===== config.mk =====
export PLATFORM = ihp-sg13g2
export DESIGN_NAME = fsmc_regbank_ctrl
export DESIGN_NICKNAME = d
export VERILOG_FILES = /design/src/rtl/fsmc_regbank_ctrl_pkg.sv /design/src/rtl/fsmc_regbank_ctrl_alu.sv /design/src/rtl/fsmc_regbank_ctrl.sv
export SDC_FILE = /design/constraint.sdc
export NUM_CORES = 1
export LEC_CHECK = 0
export BUFFER_PORTS_ARGS = -buffer_cell sg13g2_buf_2
export CELL_PAD_IN_SITES_DETAIL_PLACEMENT = 2
export CELL_PAD_IN_SITES_GLOBAL_PLACEMENT = 2
export CORE_UTILIZATION = 42
export CTS_BUF_LIST = sg13g2_buf_8
export DETAILED_ROUTE_END_ITERATION = 7
export GPL_ROUTABILITY_DRIVEN = 0
export PLACE_DENSITY = 0.87
export SLEW_MARGIN = 10
export SYNTH_ARGS = -nofsm -noshare
export SYNTH_HDL_FRONTEND = slang
export SYNTH_SLANG_ARGS = --single-unit

===== constraint.sdc =====
create_clock -name clk -period 2.2 [get_ports clk]
set_input_delay 0 -clock clk [delete_from_list [all_inputs] [get_ports clk]]
set_output_delay 0 -clock clk [all_outputs]
set_load 0.03 [all_outputs]

===== src/rtl/fsmc_regbank_ctrl_pkg.sv =====
// fsmc_regbank_ctrl_pkg: shared op codes, FSM states and counter width for the register bank controller
package fsmc_regbank_ctrl_pkg;
  typedef enum logic [1:0] {OP_READ, OP_WRITE, OP_ADD, OP_OR} op_e;
  typedef enum logic [1:0] {IDLE, RD, WB, ACK} state_e;
  localparam int CNT_W = 8;
endpackage


===== src/rtl/fsmc_regbank_ctrl_alu.sv =====
// fsmc_regbank_ctrl_alu: combinational result of an internal op applied to the fetched operand
module fsmc_regbank_ctrl_alu
  import fsmc_regbank_ctrl_pkg::*;
#(
  parameter int DW = 3
) (
  input  op_e           op,
  input  logic [DW-1:0] opnd,
  input  logic [DW-1:0] data,
  output logic [DW-1:0] result
);
  assign result = op == OP_ADD ? opnd + data : op == OP_OR ? opnd | data : data;
endmodule


===== src/rtl/fsmc_regbank_ctrl.sv =====
// fsmc_regbank_ctrl: FSMC register bank whose write port is shared by the bus slave and one internal requester
module fsmc_regbank_ctrl
  import fsmc_regbank_ctrl_pkg::*;
#(
  parameter int AW        = 2,
  parameter int DW        = 3,
  parameter int RETRY_MAX = 7
) (
  input  logic                   clk,
  input  logic                   rst,
  input  logic                   bus_do_write,
  input  logic [AW-1:0]          bus_w_adr,
  input  logic [DW-1:0]          bus_w_data,
  input  logic [AW-1:0]          bus_r_adr,
  output logic [DW-1:0]          bus_r_data,
  input  logic                   int_req,
  input  logic [1:0]             int_op,
  input  logic [AW-1:0]          int_adr,
  input  logic [DW-1:0]          int_data,
  output logic                   int_ack,
  output logic                   int_err,
  output logic [DW-1:0]          int_rdata,
  output logic                   int_busy,
  output logic [(1<<AW)*DW-1:0]  reg_q,
  output logic [CNT_W-1:0]       conflict_cnt
);
  localparam int NREG = 1 << AW;
  logic [DW-1:0] regs [NREG];
  state_e state;
  op_e op;
  logic [AW-1:0] adr;
  logic [DW-1:0] data, opnd, result;
  logic [CNT_W-1:0] retry;
  logic hit, coll, last, done, int_we;
  assign hit = bus_do_write && bus_w_adr == adr;
  assign coll = hit && (state == RD || (state == WB && op != OP_READ));
  assign last = retry == CNT_W'(RETRY_MAX - 1);
  assign done = state == WB && (op == OP_READ || !bus_do_write);
  assign int_we = done && op != OP_READ;
  assign int_busy = state != IDLE;
  assign bus_r_data = regs[bus_r_adr];
  for (genvar i = 0; i < NREG; i++) begin : g_q
    assign reg_q[i*DW +: DW] = regs[i];
  end
  fsmc_regbank_ctrl_alu #(.DW(DW)) u_alu (
    .op     (op),
    .opnd   (opnd),
    .data   (data),
    .result (result)
  );
  // Bus write always wins; the internal write only lands in a cycle without a bus strobe
  always_ff @(posedge clk)
    if (rst) regs <= '{default: '0};
    else if (bus_do_write) regs[bus_w_adr] <= bus_w_data;
    else if (int_we) regs[adr] <= result;
  // Internal-op FSM: fetch in RD, commit in WB, retry on same-address bus writes, pulse ack from ACK
  always_ff @(posedge clk) begin
    if (rst) begin
      state <= IDLE;
      op <= OP_READ;
      adr <= '0;
      data <= '0;
      opnd <= '0;
      retry <= '0;
      int_ack <= 1'b0;
      int_err <= 1'b0;
      int_rdata <= '0;
      conflict_cnt <= '0;
    end else begin
      int_ack <= 1'b0;
      int_err <= 1'b0;
      if (coll) begin
        retry <= retry + 1'b1;
        conflict_cnt <= conflict_cnt == '1 ? conflict_cnt : conflict_cnt + 1'b1;
      end
      if (state == RD) opnd <= regs[adr];
      if (coll && last) begin
        state <= ACK;
        int_ack <= 1'b1;
        int_err <= 1'b1;
        int_rdata <= opnd;
      end else if (done) begin
        state <= ACK;
        int_ack <= 1'b1;
        int_rdata <= opnd;
      end else begin
        case (state)
          IDLE: if (int_req) begin
            state <= RD;
            op <= op_e'(int_op);
            adr <= int_adr;
            data <= int_data;
            retry <= '0;
          end
          RD: state <= hit ? RD : WB;
          WB: state <= hit ? RD : WB;
          default: state <= IDLE;
        endcase
      end
    end
  end
endmodule


==> run_results.csv, run 1 <==
group,metric,value,unit
min_path,hold_class,"in -> reg",
worst_setup_path,critPathCaptureType,"flip-flop",
die,core_area,11500,um^2
sta,period_share,0.592,
clock_network,h-tree-depth,3,
placed_design,hpwl,9110,um
logic_synthesis,synth.area.mux_share,0.0640,
min_path,min_from,"int_op[1]",
cells_and_area,design_area,5950,um^2
clock_network,clk_pin_slew,0.03,ns
sta,setup-tns-final,0,ns
route,drt_wl_total,11400,um
global_routing,grt_pass1_wl,18800,um
sta,fin_skew,0.00374,ns
placed_design,numPortBuffers,46,
worst_setup_path,r2r_cells,6,
die,die_area,20700,um^2
die,die_height,144,um
logic_synthesis,seq_area_frac_synth,0.442,
die,die_x,144,um
logic_synthesis,synth_comb_area_leader,"simple AND/OR/NAND/NOR gates",
worst_setup_path,critPathCapture,"conflict_cnt[6]",
worst_setup_path,critical-path-slowest-cell,"dfrbpq_1",
clock_network,clk_latency,0.18,ns
global_routing,antenna_found_initial,0,
power,worst_ir_drop_vdd,3.50,mV
sta,rsz0062_at_grt,"no",
route,metal3_length,4640,um
sta,tightestPinTransition,0.402,ns
sta,setup_violations,0,
route,routedWlPerCell,27.5,um
cells_and_area,final_layout_size_suffix_gt1_frac,0.154,
die,initial_core_util,0.435,
logic_synthesis,dominantRegCellSynth,"dfrbpq_1",
logic_synthesis,synth_area_per_cell,16.2,um^2
worst_setup_path,path_cells,"nor2b_1, a21oi_2, buf_1, nor3_1, nor2_1, nor3_1",
route,drt_iter0_markers,144,
route,vias_per_cell,5.90,
clock_network,cts_buffers,9,
clock_network,cts_setup_buffers,0,
worst_setup_path,cp_data_arrival_time,1.35,ns
logic_synthesis,ys_types,33,
logic_synthesis,yosys_warnings,1,
logic_synthesis,synth_cells,308,
cells_and_area,fin_nets,433,
clock_network,cts_sinks,45,
cells_and_area,num-fill-cells,764,
worst_setup_path,path_delay_family,"simple AND/OR/NAND/NOR gates",
die,ios,47,
route,vias,2454,
global_routing,grt_usage,0.0788,
route,drc,0,
global_routing,first_global_vias,2797,
sta,slew_headroom,0.840,
clock_network,ctsLongestPathBuffers,2,
worst_setup_path,worstPathMaxFanout,8,
cells_and_area,layout.area.seq,2200,um^2
die,nWellTaps,0,
flow_run,max-cap-violations,0,
cells_and_area,multiInputGateArea,2550,um^2
power,leakagePower,356,nW
worst_setup_path,crit_type,"reg -> reg",
worst_setup_path,worst_path_most_repeated_cell,"nor3_1",
route,drt.antenna.violating_nets,0,
worst_setup_path,crit_buf_inv,1,
route,metal4WireLength,142,um
worst_setup_path,r2r_setup_slack,0.90,ns
logic_synthesis,synth-seq-cells,45,
sta,hold_viol,0,
worst_setup_path,required,2.24,ns
placed_design,postPlaceCellArea,5670,um^2
route,wl_metal2,6650,um
power,power_density,328,nW/um^2
die,rows,28,
worst_setup_path,cp.depth,6,
sta,fin_crit,1.30,ns
worst_setup_path,start_kind,"flip-flop",
worst_setup_path,r2r-end,"conflict_cnt[6]",
clock_network,tritoncts,"done",
sta,drv_fanout,0,
logic_synthesis,synth_compound_area_frac,0.126,
global_routing,grt_max_degree,9,
route,first_pass_iters,4,
cells_and_area,syn_to_final_growth,19.1,%
cells_and_area,diodes,0,
worst_setup_path,reg2reg_from,"state[0]",
worst_setup_path,cp_slowest_stage_delay,0.24,ns
sta,final_max_slew_viol_count,0,
run_status,status,"complete, no violations",
worst_setup_path,critPathLaunch,"state[0]",
logic_synthesis,synth_xor_area_frac,0.0436,
global_routing,grt_overflow,0,
clock_network,clock-root-buffer,"buf_8",
logic_synthesis,syn_area,4990,um^2
sta,max_freq,767,MHz
logic_synthesis,synthSimpleGateAreaFrac,0.277,
how the worst min path moves through the flow:
stage / slack (ns) / endpoint / depth (start not counted)
final: 0.006 / op[1] / 3
after global routing: 0.003 / op[0] / 3
after CTS: 0.003 / op[1] / 3
after detailed placement: 0.18 / adr[0] / 3
after global placement: 0.17 / data[0] / 3
after floorplan: 0.11 / adr[0] / 2
Yosys cell counts, types with 2 or more instances:
| library cell | instances | share of area |
|---|---|---|
| a21oi_2 | 2 | 0.0058 |
| nor2_2 | 2 | 0.0044 |
| or4_1 | 3 | 0.0087 |
| nand4_1 | 2 | 0.0044 |
| mux2_1 | 5 | 0.018 |
| mux4_1 | 6 | 0.046 |
| buf_2 | 2 | 0.0036 |
| or3_1 | 3 | 0.0076 |
| a21oi_1 | 29 | 0.053 |
| nand3_1 | 3 | 0.0055 |
| a21o_1 | 5 | 0.013 |
| and2_1 | 7 | 0.013 |
| buf_4 | 3 | 0.0087 |
| xnor2_1 | 15 | 0.044 |
| o21ai_1 | 10 | 0.018 |
| and3_1 | 3 | 0.0076 |
| nor3_1 | 14 | 0.025 |
| buf_1 | 5 | 0.0073 |
| a22oi_1 | 2 | 0.0043 |
| nor2b_1 | 16 | 0.029 |
| nor4_1 | 8 | 0.017 |
| nand2b_1 | 7 | 0.013 |
| or2_1 | 4 | 0.0073 |
| inv_1 | 12 | 0.013 |
| a221oi_1 | 11 | 0.032 |
| nand3b_1 | 2 | 0.0051 |
| nor4_2 | 5 | 0.022 |
| dfrbpq_1 | 45 | 0.44 |
| nor2_1 | 31 | 0.045 |
| nand2_1 | 43 | 0.063 |
worst reg2reg max path, stage by stage, from the launching register on:
cell	delay, ns
dfrbpq_1	0.24
nor2b_1	0.21
a21oi_2	0.14
buf_1	0.20
nor3_1	0.22
nor2_1	0.08
nor3_1	0.09
stage by stage:
stage / std cells / hold WS (ns) / util / setup slack [ns] / power, mW
finish: 416 / 0.00579 / 0.518 / 0.897 / 1.95
global route: 416 / 0.00293 / 0.518 / 0.761 / 2.03
CTS: 416 / 0.00298 / 0.518 / 0.882 / 1.96
detailed placement: 401 / 0.177 / 0.494 / 0.893 / 1.43
global placement: 401 / 0.175 / 0.494 / 0.953 / 1.42
floorplan: 352 / 0.106 / - / 1.13 / 1.36
repair_timing:
action | in CTS | in global routing
endpoints found under the hold margin | 3 | 0
hold buffers | 3 | 0
resized for setup | 0 | 0
routing by layer:
metal	vias to the layer above	share of wire	track usage
Metal2	1139	0.58	0.215
Metal3	21	0.41	0.113
Metal5	-	0	0
Metal1	1294	-	-
Metal4	0	0.012	0
cell type report:
type | instances | area share
multi-input combinational | 238 | 0.428
sequential | 45 | 0.371
clock buffer | 9 | 0.0357
tie | 45 | 0.0549
inverter | 12 | 0.0110
clock inverter | 3 | 0.00274
timing repair buffer | 64 | 0.0967
logic make-up (layout without fill, tap and decap cells):
logic type | after synthesis | after routing
mux | 11 | 11
simple gates | 153 | 153
other cells | 1 | 45
buf+inv | 24 | 88
compound gates | 59 | 59
xor+xnor | 15 | 15
flops | 45 | 45
power breakdown:
| part | switching, mW | internal, mW |
|---|---|---|
| logic | 0.155 | 0.0925 |
| registers | 0.0271 | 1.15 |
| clock network | 0.218 | 0.305 |
placed cells by master, fill, tap and decap left out, types with 6 or more instances in the layout:
master,n
buf_2,46
dfrbpq_1,45
tiehi,45
nand2_1,43
nor2_1,31
a21oi_1,29
nor2b_1,16
inv_1,15
xnor2_1,15
buf_1,15
nor3_1,14
a221oi_1,11
o21ai_1,10
buf_8,9
nor4_1,8
and2_1,7
nand2b_1,7
mux4_1,6
flip-flops by register name (all words and copies together) (netlist names):
name	count
adr	2
conflict_cnt	8
data	3
int_ack	1
int_err	1
int_rdata	3
op	2
opnd	3
reg_q	12
retry	8
state	2
(Power assumes the default switching activity.)
==> inputs of run 2 (changes only) <==
- CORE_UTILIZATION: 42 -> 39
- PLACE_DENSITY: 0.87 -> 0.82
- clock period: 2.2 -> 1.2 ns (I/O delays scaled with it)
==> run 2 against run 1 <==
  * Core utilization decreased by 1.4 points
  * Global-route usage decreased by 0.49 points
  * First-iteration DRC count decreased by 2.8%
  * Sequential share of layout area down 1.5 points
  * Via count is 2.9% higher
  * Count of clock-buffer cells in the layout stayed put
  * Power up 86%
  * Critical path depth fell by 1
  * Register-to-register slack lost 0.85 ns
  * Cell area grew 4.8%
  * Routed wire length grew 1.9%
  * Critical path type unchanged
  * Largest cell class unchanged
  * Highest routed layer unchanged
==> run_results.csv, run 2 (synthesized netlist as in run 1, its figures left out) <==
group,metric,value,unit
sta,drv_fanout,0,
route,vias,2525,
worst_setup_path,path_delay_family,"simple AND/OR/NAND/NOR gates",
sta,fin_skew,0.00243,ns
cells_and_area,final_cell_mix,"buf_2 (51), tiehi (45), nand2_1 (41)",
worst_setup_path,crit_buf_inv,0,
placed_design,dp.cells,417,
clock_network,h-tree-depth,3,
sta,slew_headroom,0.908,
die,ios,47,
sta,final_max_slew_viol_count,0,
placed_design,dp_slack,0.0436,ns
run_status,status,"complete, no violations",
cells_and_area,num-fill-cells,826,
worst_setup_path,cp_data_arrival_time,1.20,ns
clock_network,ctsLongestPathBuffers,2,
sta,fin_crit,1.15,ns
cells_and_area,layout.area.seq,2210,um^2
global_routing,grt_usage,0.0739,
placed_design,numPortBuffers,46,
cells_and_area,fin_nets,454,
clock_network,clk_latency,0.17,ns
sta,rsz0062_at_grt,"yes",
worst_setup_path,worstPathMaxFanout,6,
min_path,hold_class,"in -> reg",
global_routing,antenna_found_initial,0,
cells_and_area,final_cell_count_no_fill,437,
route,first_pass_iters,4,
sta,setup_violations,0,
clock_network,clk_pin_slew,0.03,ns
sta,final.setup.worst_slack,0.0454,ns
placed_design,hpwl,9270,um
cells_and_area,layout_commonest_cell,"buf_2",
cells_and_area,diodes,0,
cells_and_area,multiInputGateArea,2640,um^2
clock_network,tritoncts,"done",
die,initial_core_util,0.404,
route,drt_iter0_markers,140,
global_routing,grt_overflow,0,
die,die_area,21900,um^2
clock_network,clock-root-buffer,"buf_8",
worst_setup_path,critical-path-slowest-cell,"dfrbpq_2",
die,die_x,148,um
cells_and_area,final_layout_size_suffix_gt1_frac,0.199,
worst_setup_path,critPathCaptureType,"flip-flop",
route,drt.antenna.violating_nets,0,
power,power_density,581,nW/um^2
worst_setup_path,start_kind,"flip-flop",
worst_setup_path,path_cells,"a22oi_1, or2_1, nor4_1, or4_1, a21oi_1",
die,rows,29,
global_routing,grt_max_degree,9,
worst_setup_path,required,1.24,ns
die,nWellTaps,0,
sta,tightestPinTransition,0.231,ns
route,routedWlPerCell,26.7,um
sta,max_freq,866,MHz
clock_network,cts_buffers,9,
cells_and_area,largest_reg_flops,12,
sta,period_share,0.962,
route,vias_per_cell,5.78,
route,drc,0,
flow_run,max-cap-violations,0,
worst_setup_path,crit_type,"reg -> reg",
route,drt_wl_total,11600,um
worst_setup_path,cp_slowest_stage_delay,0.23,ns
sta,hold_viol,0,
global_routing,grt_pass1_wl,18500,um
die,die_height,148,um
die,core_area,12400,um^2
global_routing,first_global_vias,2821,
power,worst_ir_drop_vdd,7.73,mV
power,leakagePower,394,nW
cells_and_area,syn_to_final_growth,24.9,%
clock_network,cts_sinks,45,
-- run 2: cell count changes in the layout (fill, tap and decap cells not counted), moves of 5 or more --
cell,previous run,this run
buf_2,46,51
dfrbpq_2,0,5
nor4_1,8,2
buf_1,15,28
dfrbpq_1,45,40
nor4_2,5,11
-- run 2: stage by stage --
| step | power (mW) | utilization | setup TNS, ns | hold slack, ns | cell area [um^2] |
|---|---|---|---|---|---|
| detailed placement | 2.65 | 0.469 | 0 | 0.173 | 5800 |
| global placement | 2.63 | 0.469 | 0 | 0.171 | 5800 |
| CTS | 3.62 | 0.492 | 0 | 0.00197 | 6080 |
| finish | 3.62 | 0.504 | 0 | 0.00714 | 6230 |
| floorplan | 2.49 | - | 0 | 0.106 | 5310 |
| global route | 3.76 | 0.504 | -0.0428 | 0.00673 | 6230 |
-- run 2: final timing paths --
path         slack [ns]             from  cells past startpoint              end
min               0.007        int_op[0]                      3            op[0]
max                0.05          opnd[0]                      5         reg_q[5]
max reg2reg        0.05          opnd[0]                      5         reg_q[5]
min reg2reg        0.33  conflict_cnt[7]                      2  conflict_cnt[7]
-- run 2: worst register-to-register path, stage delays in order (launching register included) --
cell	delay (ns)
dfrbpq_2	0.23
a22oi_1	0.15
or2_1	0.18
nor4_1	0.18
or4_1	0.21
a21oi_1	0.09
-- run 2: layer usage --
metal | track usage | vias up | wire length, um
Metal5 | 0 | - | 0
Metal4 | 0 | 0 | 142
Metal3 | 0.108 | 32 | 4720
Metal2 | 0.198 | 1158 | 6790
Metal1 | - | 1335 | -
-- run 2: power by group --
part,total (mW),internal [mW],switching [mW]
clock,0.953,0.559,0.394
sequential,2.16,2.11,0.0489
combinational,0.505,0.201,0.304
-- run 2: area by class of cell --
type                       instances  share of cell area
clock buffer                       9              0.0341
clock inverter                     3             0.00262
inverter                          12              0.0105
multi-input combinational        238               0.423
sequential                        45               0.355
tie                               45              0.0524
timing repair buffer              85               0.122
-- run 2: what timing repair did --
| item | CTS | global route |
|---|---|---|
| endpoints found under the hold margin | 3 | 1 |
| gates resized for setup | 0 | 20 |
| endpoints found under the setup margin | 0 | 25 |
| hold buffers | 3 | 1 |
| setup buffers | 0 | 4 |
